### src/rtl/alu_pkg.sv
// ---------------------------------------------------------------------------
// alu_pkg
//   Shared definitions for the two-requester ALU arbiter: datapath and opcode
//   widths, the opcode encoding understood by the downstream ALU pipeline,
//   and the 1-bit requester-ID type carried through the tag FIFO.
// ---------------------------------------------------------------------------
package alu_pkg;

    localparam int DATA_W = 16;
    localparam int OP_W   = 3;

    typedef enum logic [OP_W-1:0] {
        OP_ADD = 3'b000,
        OP_SUB = 3'b001,
        OP_AND = 3'b010,
        OP_OR  = 3'b011,
        OP_XOR = 3'b100,
        OP_SLL = 3'b101,
        OP_SRL = 3'b110,
        OP_SLT = 3'b111
    } alu_op_e;

    typedef enum logic {
        REQ_0 = 1'b0,
        REQ_1 = 1'b1
    } req_id_e;

endpackage

### src/rtl/alu_tag_fifo.sv
// ---------------------------------------------------------------------------
// alu_tag_fifo
//   Circular FIFO of requester IDs, one entry per operation issued to the ALU
//   and not yet returned. Head entry routes the next ALU result.
//
//   Ports
//     clk      in   clock, rising edge
//     rst      in   synchronous active-high reset (empties the FIFO)
//     push     in   write push_id at the tail (ignored when full)
//     push_id  in   requester ID of the issued operation
//     pop      in   discard head entry (ignored when empty)
//     head_id  out  requester ID at the head
//     full     out  count == DEPTH
//     empty    out  count == 0
//     count    out  number of valid entries
//
//   DEPTH must be a power of two so the pointers wrap naturally.
// ---------------------------------------------------------------------------
module alu_tag_fifo
    import alu_pkg::*;
#(
    parameter int DEPTH = 4
) (
    input  logic                     clk,
    input  logic                     rst,
    input  logic                     push,
    input  req_id_e                  push_id,
    input  logic                     pop,
    output req_id_e                  head_id,
    output logic                     full,
    output logic                     empty,
    output logic [$clog2(DEPTH):0]   count
);

    localparam int PTR_W = $clog2(DEPTH);
    localparam int CNT_W = PTR_W + 1;

    req_id_e          mem [DEPTH];
    logic [PTR_W-1:0] wr_ptr;
    logic [PTR_W-1:0] rd_ptr;
    logic             do_push;
    logic             do_pop;

    assign do_push = push && !full;
    assign do_pop  = pop && !empty;

    // NOTE: storage is deliberately not reset; count and pointers alone decide
    // which entries are valid, so stale contents are never observed.
    always_ff @(posedge clk) begin
        if (do_push) begin
            mem[wr_ptr] <= push_id;
        end
    end

    // NOTE: sequential state uses non-blocking assignments so every register
    // samples pre-edge values regardless of statement order.
    always_ff @(posedge clk) begin
        if (rst) begin
            wr_ptr <= '0;
            rd_ptr <= '0;
            count  <= '0;
        end else begin
            if (do_push) begin
                wr_ptr <= wr_ptr + 1'b1;
            end
            if (do_pop) begin
                rd_ptr <= rd_ptr + 1'b1;
            end
            // Push and pop together leave the occupancy unchanged.
            case ({do_push, do_pop})
                2'b10:   count <= count + 1'b1;
                2'b01:   count <= count - 1'b1;
                default: count <= count;
            endcase
        end
    end

    assign full    = (count == CNT_W'(DEPTH));
    assign empty   = (count == '0);
    assign head_id = mem[rd_ptr];

endmodule

### src/rtl/alu_arbiter.sv
// ---------------------------------------------------------------------------
// alu_arbiter
//   Shares one pipelined ALU between two requesters. At most one request is
//   granted per cycle (round-robin when both are valid), the granted operands
//   are driven to the ALU issue port, and the requester ID is queued in a tag
//   FIFO. Each ALU return pops the head ID and produces a registered
//   one-cycle response pulse for that requester.
//
//   Ports
//     clk, rst                         clock; synchronous active-high reset
//     req{0,1}_valid/_a/_b/_op   in    requester operations
//     req{0,1}_ready             out   grant (combinational)
//     alu_a/_b/_op/_valid_in     out   ALU issue port (zero when idle)
//     alu_result/_zero/_negative/_overflow/_valid_out  in  ALU return port
//     rsp{0,1}_valid             out   one-cycle response pulse
//     rsp_result/_zero/_negative/_overflow  out  last captured ALU outputs
//     busy                       out   operations outstanding
//     err                        out   sticky: ALU return with no tag queued
// ---------------------------------------------------------------------------
module alu_arbiter
    import alu_pkg::*;
#(
    parameter int TAG_DEPTH = 4
) (
    input  logic              clk,
    input  logic              rst,

    input  logic              req0_valid,
    output logic              req0_ready,
    input  logic [DATA_W-1:0] req0_a,
    input  logic [DATA_W-1:0] req0_b,
    input  logic [OP_W-1:0]   req0_op,

    input  logic              req1_valid,
    output logic              req1_ready,
    input  logic [DATA_W-1:0] req1_a,
    input  logic [DATA_W-1:0] req1_b,
    input  logic [OP_W-1:0]   req1_op,

    output logic [DATA_W-1:0] alu_a,
    output logic [DATA_W-1:0] alu_b,
    output logic [OP_W-1:0]   alu_op,
    output logic              alu_valid_in,

    input  logic [DATA_W-1:0] alu_result,
    input  logic              alu_zero,
    input  logic              alu_negative,
    input  logic              alu_overflow,
    input  logic              alu_valid_out,

    output logic              rsp0_valid,
    output logic              rsp1_valid,
    output logic [DATA_W-1:0] rsp_result,
    output logic              rsp_zero,
    output logic              rsp_negative,
    output logic              rsp_overflow,

    output logic              busy,
    output logic              err
);

    localparam int CNT_W = $clog2(TAG_DEPTH) + 1;

    req_id_e           prio;
    logic              grant0;
    logic              grant1;
    req_id_e           grant_id;
    req_id_e           head_id;
    logic              fifo_full;
    logic              fifo_empty;
    logic [CNT_W-1:0]  tag_count;
    logic              resp_fire;

    // Grant and issue mux. Credit comes only from the registered count, so a
    // pop in the same cycle cannot make room for a new grant.
    // NOTE: every output of this block is given a default first so no path
    // leaves a signal unassigned and no latch is inferred.
    always_comb begin
        grant0       = 1'b0;
        grant1       = 1'b0;
        grant_id     = REQ_0;
        alu_a        = '0;
        alu_b        = '0;
        alu_op       = '0;
        alu_valid_in = 1'b0;

        if (!rst && !fifo_full) begin
            grant0 = req0_valid && (!req1_valid || prio == REQ_0);
            grant1 = req1_valid && (!req0_valid || prio == REQ_1);
        end

        if (grant0) begin
            alu_a        = req0_a;
            alu_b        = req0_b;
            alu_op       = req0_op;
            alu_valid_in = 1'b1;
        end else if (grant1) begin
            grant_id     = REQ_1;
            alu_a        = req1_a;
            alu_b        = req1_b;
            alu_op       = req1_op;
            alu_valid_in = 1'b1;
        end
    end

    assign req0_ready = grant0;
    assign req1_ready = grant1;

    alu_tag_fifo #(
        .DEPTH (TAG_DEPTH)
    ) u_tag_fifo (
        .clk     (clk),
        .rst     (rst),
        .push    (alu_valid_in),
        .push_id (grant_id),
        .pop     (alu_valid_out),
        .head_id (head_id),
        .full    (fifo_full),
        .empty   (fifo_empty),
        .count   (tag_count)
    );

    // A return is only routed when a tag is waiting; an orphan return flags err.
    assign resp_fire = alu_valid_out && !fifo_empty;

    always_ff @(posedge clk) begin
        if (rst) begin
            prio         <= REQ_0;
            err          <= 1'b0;
            rsp0_valid   <= 1'b0;
            rsp1_valid   <= 1'b0;
            rsp_result   <= '0;
            rsp_zero     <= 1'b0;
            rsp_negative <= 1'b0;
            rsp_overflow <= 1'b0;
        end else begin
            if (grant0) begin
                prio <= REQ_1;
            end else if (grant1) begin
                prio <= REQ_0;
            end

            if (alu_valid_out && fifo_empty) begin
                err <= 1'b1;
            end

            rsp0_valid <= resp_fire && (head_id == REQ_0);
            rsp1_valid <= resp_fire && (head_id == REQ_1);

            if (resp_fire) begin
                rsp_result   <= alu_result;
                rsp_zero     <= alu_zero;
                rsp_negative <= alu_negative;
                rsp_overflow <= alu_overflow;
            end
        end
    end

    assign busy = (tag_count != '0);

endmodule

### config.mk
export PLATFORM = ihp-sg13g2
export DESIGN_NAME = alu_arbiter
export DESIGN_NICKNAME = d
export VERILOG_FILES = /design/src/rtl/alu_pkg.sv /design/src/rtl/alu_tag_fifo.sv /design/src/rtl/alu_arbiter.sv
export SDC_FILE = /design/constraint.sdc
export NUM_CORES = 1
export LEC_CHECK = 0
export ABC_CLOCK_PERIOD_IN_PS = 1020
export BUFFER_PORTS_ARGS = -buffer_cell sg13g2_buf_2
export CORE_MARGIN = 25
export CORE_UTILIZATION = 47
export CTS_BUF_LIST = sg13g2_buf_4 sg13g2_buf_8
export CTS_CLUSTER_DIAMETER = 150
export DETAILED_ROUTE_END_ITERATION = 6
export GPL_TIMING_DRIVEN = 0
export PLACE_DENSITY_LB_ADDON = 0.25
export SETUP_SLACK_MARGIN = 0.05
export SLEW_MARGIN = 20
export SYNTH_ARGS = -nofsm -noshare
export SYNTH_HDL_FRONTEND = slang
export SYNTH_SLANG_ARGS = --single-unit
### constraint.sdc
create_clock -name clk -period 1.02 [get_ports clk]
set_clock_uncertainty 0.05 [all_clocks]
set_input_delay 0.153 -clock clk [delete_from_list [all_inputs] [get_ports clk]]
set_output_delay 0.153 -clock clk [all_outputs]
set_load 0.05 [all_outputs]
==> results of run 1 <==
## logic make-up after synthesis
group	share of synthesized area
XOR/XNOR	0.01023
other	0.001706
multiplexers	0.01322
buffers and inverters	0.1049
AND/OR/NAND/NOR	0.2985
AO/OA/AOI/OAI	0.1569
flip-flops	0.4145
## cell usage after synthesis (3+ instances only)
library cell and number:
nor3_1 8, dfrbpq_1 36, buf_2 6, a22oi_1 3, a21oi_1 65, nand2_1 78, nor4_1 3, buf_4 5
nor2_1 9, buf_8 8, nand3_1 39, buf_1 12, inv_1 8, nand4_1 4
## through the flow
stage               utilization  std cells  hold WS, ns  TNS, ns
detailed placement       0.7447        521       0.2296   -26.17
global placement         0.7219        494       0.2263   -5.191
floorplan                     -        342       0.2062   -1.210
==> flow_metrics.tcl, run 1 <==
set metrics [dict create \
    postCtsSetupRepairBufs 46 \
    gp_congestion 0.5788 \
    die_h_um 145.1 \
    initial_core_util 0.4960 \
    syn_area_per_cell_sq_um 13.86 \
    syn_area_sq_um 4255 \
    place_area_sq_um 6389 \
    yosys.area.top_type "dfrbpq_1" \
    io_pins 155 \
    synth_top_cells_by_area "dfrbpq_1 (41%), a21oi_1 (14%), nand2_1 (13%), nand3_1 (8.3%), buf_8 (4.4%)" \
    synthCells 307 \
    cts_resized 220 \
    clockBufferDepth 2 \
    cts_buffers 9 \
    synth_flop_cell "dfrbpq_1" \
    rows 24 \
    cts_root_buf "buf_4" \
    postCtsHoldBufs 0 \
    port_buffers 152 \
    dp_hpwl_um 12010 \
    dpl_worst_slack_ns -0.5605 \
    status "did not finish" \
    yosys_warnings 1 \
    lastStage "clock tree synthesis" \
    clock_sinks 36 \
    yosysSeqAreaShare 0.4145 \
    error_line "[ERROR DPL-0038] Utilization greater than 100%, impossible to legalize" \
    synth-seq-cells 36 \
    yosys.area.top_type_share 0.4145 \
    ys_types 31 \
    die_w_um 145.1 \
    htree_levels 3 \
]
==> run 2, diff against run 1 <==
CORE_UTILIZATION = 40   (was 47)
CTS_BUF_LIST = default   (was sg13g2_buf_4 sg13g2_buf_8)
CTS_CLUSTER_DIAMETER = default   (was 150)
PLACE_DENSITY_LB_ADDON = 0.15   (was 0.25)
SETUP_SLACK_MARGIN = default   (was 0.05)
==> flow_metrics.tcl, run 2 <==
set metrics [dict create \
    hold_depth 3 \
    layout_commonest_cell "buf_2" \
    die_h_um 153.1 \
    yosysSeqAreaShare 0.4145 \
    largest-register "rsp_result" \
    grt_pass1_vias 3125 \
    area_delta_synth_final_pct 103.2 \
    die_w_um 153.1 \
    pwr-share-clk 0.148 \
    fin_crit_sh 1.401 \
    finalInstanceArea_sq_um 8646 \
    crit_path_top_delay_cell "dfrbpq_2" \
    drv_slew 0 \
    fin_crit_ns 1.429 \
    maxSlewHeadroom 0.8883 \
    worst-path-stages 7 \
    route.vias.total 3424 \
    p_per_area_nw_per_um2 532.3 \
    cts_root_buf "buf_4" \
    arrival_ns 1.23 \
    drc 0 \
    hold_class "input port to flip-flop" \
    ys_top_cells_by_count "nand2_1 (78), a21oi_1 (65), nand3_1 (39)" \
    criticalPathCategory "flip-flop to primary output" \
    final_cells 580 \
    ir_worst_vdd_v 0.004479 \
    worstMarginPinSlew_ns 0.2800 \
    synth.most_common_cell "nand2_1" \
    grtUsageTotal 0.08969 \
    synth_flop_cell "dfrbpq_1" \
    gp_congestion 0.5724 \
    switching_share 0.2804 \
    status "finished with violations" \
    htree_levels 3 \
    largest_reg_flops 16 \
    leakagePower_nw 203.9 \
    power.internal_mw 3.312 \
    fill_cells 316 \
    synthCells 307 \
    ys_types 31 \
    rows 26 \
    clock_sinks 36 \
    place_area_sq_um 6285 \
    crit_fanout 8 \
    nets 672 \
    reg_top3 "rsp_result (16), u_tag_fifo.mem (4), u_tag_fifo.count (3)" \
    antenna_found_initial 0 \
    grt_max_degree 9 \
    gr-total-overflow 0 \
    r2r_cells 14 \
    drive_above_1_share 0.5810 \
    coreArea_sq_um 10050 \
    p_seq_frac 0.478 \
    yosys.area.top_type "dfrbpq_1" \
    syn_area_sq_um 4255 \
    synth-seq-cells 36 \
    cts_buffers 9 \
    hold_viol_final 0 \
    maxCapViolCount 0 \
    crit_family "buffers and inverters" \
    dpl.cell_count 521 \
    tap_cells 0 \
    power_frac_comb 0.374 \
    final_cell_mix "buf_2 (125), buf_8 (67), a21oi_2 (56), buf_1 (42), nand2_1 (40)" \
    syn_area_per_cell_sq_um 13.86 \
    yosys.area.top_type_share 0.4145 \
    wl_per_cell_um 33.84 \
    yosys_warnings 1 \
    synth_top_cells_by_area "dfrbpq_1 (41%), a21oi_1 (14%), nand2_1 (13%), nand3_1 (8.3%), buf_8 (4.4%)" \
    fanout_violations 0 \
    via_per_inst 5.903 \
    dr.pass1.iters 4 \
    critical_path.endpoint_type "primary output" \
    failed_checks "negative setup slack" \
    postCtsHoldBufs 0 \
    tritoncts "built" \
    initial_core_util 0.4234 \
    rsz0062_at_grt "true" \
    cts.clk_slew.worst_paths_ns 0.05 \
    grt_pass1_wl_um 23340 \
    dp_hpwl_um 11560 \
    setup_viol 72 \
    fin_ws_ns -0.4094 \
    drt-initial-drc-count 258 \
    power.switching_mw 1.290 \
    dieArea_sq_um 23450 \
    fin_total_pwr_mw 4.602 \
    io_pins 155 \
    worstPathRequired_ns 0.82 \
    critical_path.max_stage_delay_ns 0.20 \
    startpoint_type "flip-flop" \
    clock.fmax_ghz 0.6996 \
    ant_nets 0 \
    drt_wl_total_um 19630 \
    fin_tns_setup_ns -17.34 \
    clockBufferDepth 2 \
    port_buffers 152 \
    utilization 0.8604 \
    worstSkewPairLatency_ns 0.22 \
    crit_path_cell_trace "nand2_2 > and2_2 > buf_2 > buf_4 > nand2_1 > a21oi_2 > buf_8" \
    path_buf_inv 3 \
    antennaDiodeCount 0 \
]
==> run 2: path summary, 6_finish.rpt <==
path	startpoint	endpoint	slack [ns]
worst min-delay path	alu_zero	rsp_zero$_SDFFE_PP0P_	0.04
worst max register to register	prio$_SDFFE_PP0P_	prio$_SDFFE_PP0P_	-0.35
worst min register to register	rsp_result[12]$_SDFFE_PP0P_	rsp_result[12]$_SDFFE_PP0P_	0.24
worst max-delay path	prio$_SDFFE_PP0P_	alu_a[13]	-0.41
==> run 2: power groups by stage <==
stage	clock, mW	combinational (mW)	sequential (mW)
detailed placement	0	1.04	2.19
floorplan	0	0.592	2.27
finish	0.681	1.72	2.20
CTS	0.673	1.38	2.18
global placement	0	0.988	2.19
global route	0.753	1.80	2.20
==> run 2: final cells by class <==
class / instances / area, sq um / share of cell area
tie: 36 / 261.3 / 0.03022
clock buffer: 9 / 130.6 / 0.01511
clock inverter: 4 / 21.77 / 0.002518
multi-input combinational: 231 / 2551 / 0.2951
sequential: 36 / 1769 / 0.2046
inverter: 8 / 48.99 / 0.005666
timing repair buffer: 229 / 3375 / 0.3903
buffer: 27 / 488.1 / 0.05645
==> run 2: repair_timing <==
action,in CTS,in global routing
endpoints found under the setup margin,69,71
resized for setup,173,103
pin swaps,39,76
setup buffers,32,27
==> run 2: through the flow <==
stage	worst slack (ns)	hold WS [ns]
floorplan	-0.1171	0.2088
global placement	-0.1523	0.2244
detailed placement	-0.5118	0.2360
CTS	-0.2950	0.03782
global route	-0.4760	0.02791
finish	-0.4094	0.04442
==> run 2: cell families (layout without fill, tap and decap cells) <==
| group | after synthesis | in the layout | synth area share |
|---|---|---|---|
| simple gates | 154 | 154 | 0.2985 |
| compound gates | 72 | 72 | 0.1569 |
| buf+inv | 39 | 277 | 0.1049 |
| flops | 36 | 36 | 0.4145 |
| xor+xnor | 3 | 3 | 0.01023 |
| mux | 2 | 2 | 0.01322 |
| other cells | 1 | 36 | 0.001706 |
==> run 2: metal layers <==
layer	vias up	GRT usage	share of wire	wire length, um
Metal2	1665	0.2543	0.58	11450
Metal1	1582	-	-	-
Metal5	-	0	0.0016	32
Metal4	2	0.001540	0.064	1259
Metal3	175	0.1192	0.35	6884
==> run 2: worst min-delay path: stages <==
cell and delay [ns]:
buf_2 0.06, nand2_2 0.03, a21oi_2 0.05
Note: power is estimated with default switching activity, not from simulation.
==> run 3, diff against run 2 <==
ABC_CLOCK_PERIOD_IN_PS = 1300   (was 1020)
CORE_MARGIN = 20   (was 25)
clock period = 1.3 ns   (was 1.02 ns; I/O delays follow)
==> flow_metrics.tcl, run 3 (synthesis results as in run 2) <==
set metrics [dict create \
    cts_root_buf "buf_4" \
    grt_pass1_wl_um 21480 \
    clock.fmax_ghz 0.6938 \
    startpoint_type "flip-flop" \
    hold_depth 3 \
    area_delta_synth_final_pct 83.54 \
    final_cells 554 \
    reg_top3 "rsp_result (16), u_tag_fifo.mem (4), u_tag_fifo.count (3)" \
    maxCapViolCount 0 \
    drive_above_1_share 0.4982 \
    largest-register "rsp_result" \
    wl_per_cell_um 28.94 \
    drt-initial-drc-count 294 \
    route.top_layer_used "Metal5" \
    antennaDiodeCount 0 \
    ir_worst_vdd_v 0.004945 \
    worstSkewPairLatency_ns 0.22 \
    antenna_found_initial 0 \
    rsz0062_at_grt "true" \
    metal4_length_um 1293 \
    dp_hpwl_um 10880 \
    status "finished with violations" \
    r2r_cells 9 \
    maxSlewHeadroom 0.9237 \
    htree_levels 3 \
    gp_congestion 0.5933 \
    port_buffers 152 \
    initial_core_util 0.4215 \
    rr_startpoint "u_tag_fifo.count[0]$_SDFFE_PP0P_" \
    grtUsageTotal 0.09754 \
    p_per_area_nw_per_um2 426.5 \
    crit_fanout 8 \
    clockBufferDepth 2 \
    min_from "alu_negative" \
    hold_viol_final 0 \
    via_per_inst 5.727 \
    min_to "rsp_negative$_SDFFE_PP0P_" \
    leakagePower_nw 229.6 \
    cts_buffers 9 \
    layout_commonest_cell "buf_2" \
    drv_slew 0 \
    fill_cells 430 \
    tritoncts "built" \
    r2r_setup_slack_ns 0.08 \
    cts.clk_slew.worst_paths_ns 0.04 \
    gr-total-overflow 0 \
    hold_class "input port to flip-flop" \
    die_w_um 143.1 \
    drt_wl_total_um 16030 \
    dr.pass1.iters 4 \
    final_cell_mix "buf_2 (126), buf_8 (54), nand2_1 (52), nand3_1 (39)" \
    utilization 0.7735 \
    clock_sinks 36 \
    ant_nets 0 \
    coreArea_sq_um 10100 \
    grt_pass1_vias 3035 \
    grt_max_degree 9 \
    failed_checks "negative setup slack" \
    r2r_end "rsp_result[12]$_SDFFE_PP0P_" \
    arrival_ns 1.20 \
    setup_viol 34 \
    largest_reg_flops 16 \
    dieArea_sq_um 20490 \
    rows 26 \
    criticalPathCategory "flip-flop to primary output" \
    fin_ws_ns -0.1413 \
    fanout_violations 0 \
    wirelength_metal2_um 9335 \
    route.vias.total 3173 \
    tap_cells 0 \
    critical_path.endpoint_type "primary output" \
    drc 0 \
    dpl.cell_count 521 \
    worstPathRequired_ns 1.05 \
    nets 646 \
    io_pins 155 \
    fin_crit_sh 1.109 \
    fin_crit_ns 1.441 \
    worstMarginPinSlew_ns 0.1913 \
    place_area_sq_um 6084 \
    metal3_length_um 5360 \
    die_h_um 143.1 \
    finalInstanceArea_sq_um 7809 \
]
run 3: final cells by class:
type	count	area [sq um]	area share
plain buffers	27	495.3	0.06343
flip-flops and latches	36	1767	0.2263
repair buffers	203	2754	0.3527
multi-input cells	231	2335	0.2990
inverters	8	43.55	0.005576
clock buffers	9	130.6	0.01673
tie cells	36	261.3	0.03346
clock inverters	4	21.77	0.002788
run 3: worst max-delay path by stage:
stage | end | start | depth (start not counted)
floorplan | alu_a[0] | req1_valid | 8
global placement | alu_b[13] | req1_valid | 8
detailed placement | alu_a[8] | req1_valid | 10
CTS | alu_a[4] | prio$_SDFFE_PP0P_ | 9
global route | alu_b[11] | prio$_SDFFE_PP0P_ | 8
finish | alu_b[11] | prio$_SDFFE_PP0P_ | 8
run 3: what timing repair did:
item / CTS / global route
resized for setup: 184 / 41
endpoints found under the setup margin: 61 / 59
pin swaps: 35 / 60
hold buffers: 0 / 0
setup buffers: 15 / 12
run 3: per-layer routing:
layer   up-vias  global-route usage
Metal5        -                   0
Metal4        5            0.004631
Metal3      171              0.1268
Metal2     1463              0.2783
Metal1     1534                   -
run 3: power breakdown:
| group | switching (mW) | internal [mW] |
|---|---|---|
| logic | 0.575 | 0.531 |
| registers | 0.0500 | 1.66 |
| clock network | 0.251 | 0.262 |
| total | 0.876 | 2.45 |
run 3: worst max-delay path: stages, from the launching register on:
cell and delay [ns]:
dfrbpq_1 0.20, nand2_2 0.08, nand2_2 0.07, buf_1 0.10, buf_8 0.09, buf_8 0.08
nand3_1 0.13, a21oi_2 0.12, buf_8 0.11
run 3: metrics by stage:
| step | worst slack (ns) | setup TNS (ns) | hold WS (ns) | total power, mW |
|---|---|---|---|---|
| after floorplan | 0.002030 | 0 | 0.2109 | 2.212 |
| after global placement | 0.01537 | 0 | 0.2265 | 2.457 |
| after detailed placement | -0.3596 | -9.130 | 0.2268 | 2.496 |
| after CTS | -0.06404 | -1.544 | 0.07884 | 3.252 |
| after global routing | -0.2227 | -4.760 | 0.07589 | 3.457 |
| final | -0.1413 | -2.074 | 0.09060 | 3.331 |
==> run 4, diff against run 3 <==
ABC_AREA = 1   (was default)
==> flow_metrics.tcl, run 4 <==
set metrics [dict create \
    status "finished with violations" \
    failed_checks "negative setup slack" \
    reg_top3 "rsp_result (16), u_tag_fifo.mem (4), u_tag_fifo.count (3)" \
    power_frac_comb 0.385 \
    worstMarginPinSlew_ns 0.1891 \
    maxCapViolCount 0 \
    grt_pass1_wl_um 17740 \
    grt_pass1_vias 2434 \
    place_area_sq_um 5601 \
    worstSkewPairLatency_ns 0.22 \
    synth-seq-cells 36 \
    wirelength_metal2_um 7677 \
    final_cells 538 \
    hold_viol_final 0 \
    switching_share 0.3102 \
    power.switching_mw 1.198 \
    hold_class "input port to flip-flop" \
    area_delta_synth_final_pct 75.51 \
    coreArea_sq_um 9208 \
    ys_types 21 \
    synthCells 296 \
    tritoncts "built" \
    io_pins 155 \
    arrival_ns 1.19 \
    wl_per_cell_um 22.56 \
    p_seq_frac 0.482 \
    dieArea_sq_um 19030 \
    grtUsageTotal 0.08504 \
    power.internal_mw 2.662 \
    metal3_length_um 3943 \
    fin_crit_ns 1.434 \
    ir_worst_vdd_v 0.01121 \
    yosys.area.top_type_share 0.4596 \
    crit_path_top_delay_cell "dfrbpq_2" \
    drt_wl_total_um 12140 \
    cts_root_buf "buf_4" \
    largest_reg_flops 16 \
    critical_path.endpoint_type "primary output" \
    leakagePower_nw 211.0 \
    p_per_area_nw_per_um2 573.2 \
    drive_above_1_share 0.4405 \
    path_buf_inv 5 \
    utilization 0.7314 \
    yosysSeqAreaShare 0.4596 \
    largest-register "rsp_result" \
    syn_area_sq_um 3837 \
    metal4_length_um 508 \
    rows 25 \
    synth.most_common_cell "inv_1" \
    rsz0062_at_grt "true" \
    dp_hpwl_um 9577 \
    crit_path_frequent_cell "nand2_2" \
    crit_path_cell_trace "nand2_2 > nand2_2 > inv_2 > nor2_2 > nand2_2 > buf_8 > buf_16 > buf_16 > o21ai_1 > buf_4" \
    htree_levels 3 \
    clockBufferDepth 2 \
    nets 630 \
    antennaDiodeCount 0 \
    finalInstanceArea_sq_um 6735 \
    synthSimpleGateAreaFrac 0.1853 \
    criticalPathCategory "flip-flop to primary output" \
    fin_ws_ns -0.1339 \
    port_buffers 154 \
    synth_top_cells_by_area "dfrbpq_1 (46%), o21ai_1 (14%), nand2_1 (9.5%), inv_1 (9.4%), a21oi_1 (6.1%)" \
    pwr-share-clk 0.132 \
    setup_viol 35 \
    synth_comb_area_leader "compound AO/OA/AOI/OAI gates" \
    critical_path.max_stage_delay_ns 0.19 \
    cts_buffers 9 \
    synthXorXnorAreaFrac 0 \
    fanout_violations 0 \
    crit_family "buffers and inverters" \
    clock.fmax_ghz 0.6974 \
    die_w_um 137.9 \
    fin_crit_sh 1.103 \
    synth_flop_cell "dfrbpq_1" \
    crit_fanout 8 \
    tap_cells 0 \
    postCtsHoldBufs 0 \
    cts.clk_slew.worst_paths_ns 0.04 \
    gp_congestion 0.6262 \
    maxSlewHeadroom 0.9246 \
    initial_core_util 0.4167 \
    gr-total-overflow 0 \
    final_cell_mix "buf_2 (126), inv_1 (68), o21ai_1 (60), buf_4 (48), tiehi (36)" \
    dr.pass1.iters 4 \
    worstPathRequired_ns 1.05 \
    via_per_inst 4.732 \
    synth-compound-area-share 0.2109 \
    drc 0 \
    dpl.cell_count 500 \
    ant_nets 0 \
    yosys.area.top_type "dfrbpq_1" \
    ys_top_cells_by_count "inv_1 (66), o21ai_1 (60), nand2_1 (50)" \
    yosys_warnings 1 \
    syn_area_per_cell_sq_um 12.96 \
    hold_ws_ns 0.1319 \
    drv_slew 0 \
    layout_commonest_cell "buf_2" \
    synthMuxAreaShare 0 \
    drt-initial-drc-count 144 \
    die_h_um 137.9 \
    startpoint_type "flip-flop" \
    antenna_found_initial 0 \
    route.vias.total 2546 \
    dpl_worst_slack_ns -0.4430 \
    clock_sinks 36 \
    grt_max_degree 9 \
]
-- run 4: cell types whose count changed after synthesis, sizes merged, moves of 3 or more --
cell,delta
nand3,-35
a21oi,-37
inv,+60
buf,-16
nor4,-3
o21ai,+58
nand2,-21
a22oi,-3
nor2,+3
nand4,-4
-- run 4: final timing paths --
path / from / endpoint / slack, ns / cells past startpoint
worst max-delay path: prio$_SDFFE_PP0P_ / alu_a[1] / -0.13 / 10
worst min-delay path: alu_result[8] / rsp_result[8]$_SDFFE_PP0P_ / 0.13 / 3
worst max register to register: u_tag_fifo.count[0]$_SDFFE_PP0P_ / rsp_result[10]$_SDFFE_PP0P_ / 0.10 / 10
worst min register to register: rsp_negative$_SDFFE_PP0P_ / rsp_negative$_SDFFE_PP0P_ / 0.23 / 2
-- run 4: metal layers --
layer   vias to the layer above  share of wire  GRT usage
Metal5                        -        0.00041          0
Metal4                        2          0.042          0
Metal3                       80           0.32     0.1025
Metal2                     1068           0.63     0.2581
Metal1                     1396              -          -
-- run 4: layout make-up --
| type | instances | area, sq um |
|---|---|---|
| fillers | 453 | 2473 |
| repair buffers | 195 | 2246 |
| flip-flops and latches | 36 | 1769 |
| multi-input cells | 176 | 1618 |
| inverters | 68 | 377.4 |
| plain buffers | 14 | 310.3 |
| tie cells | 36 | 261.3 |
| clock buffers | 9 | 130.6 |
| clock inverters | 4 | 21.77 |
-- run 4: power by group through the flow --
stage,logic [mW],registers (mW),clock network (mW)
global placement,1.17,1.87,0
CTS,1.37,1.86,0.527
detailed placement,1.22,1.88,0
global route,1.59,1.87,0.573
floorplan,0.584,2.09,0
finish,1.49,1.86,0.510
-- run 4: per-stage QoR --
step,power [mW],TNS [ns]
6_report,3.860,-3.496
5_1_grt,4.034,-6.722
4_1_cts,3.760,-4.645
3_5_place_dp,3.095,-12.37
3_3_place_gp,3.043,-0.1562
2_1_floorplan,2.674,0
-- run 4: worst register-to-register path: cells and delay by family (launching register included) --
family	cells	stage delay (ns)
and+or+nand+nor	3	0.22
buffers and inverters	6	0.55
AOI/OAI and AO/OA	1	0.06
DFF	1	0.19
-- run 4: kinds of logic (layout without fill, tap and decap cells) --
kind of cell / Yosys count / after routing
buffers and inverters: 83 / 290
AND/OR/NAND/NOR: 88 / 88
other: 1 / 36
AO/OA/AOI/OAI: 88 / 88
flip-flops: 36 / 36
-- run 4: what timing repair did --
item	CTS	global route
endpoints found under the hold margin	0	0
setup buffers	22	12
pin swaps	6	12
gates resized for setup	82	43
endpoints found under the setup margin	44	51
gates cloned	0	0
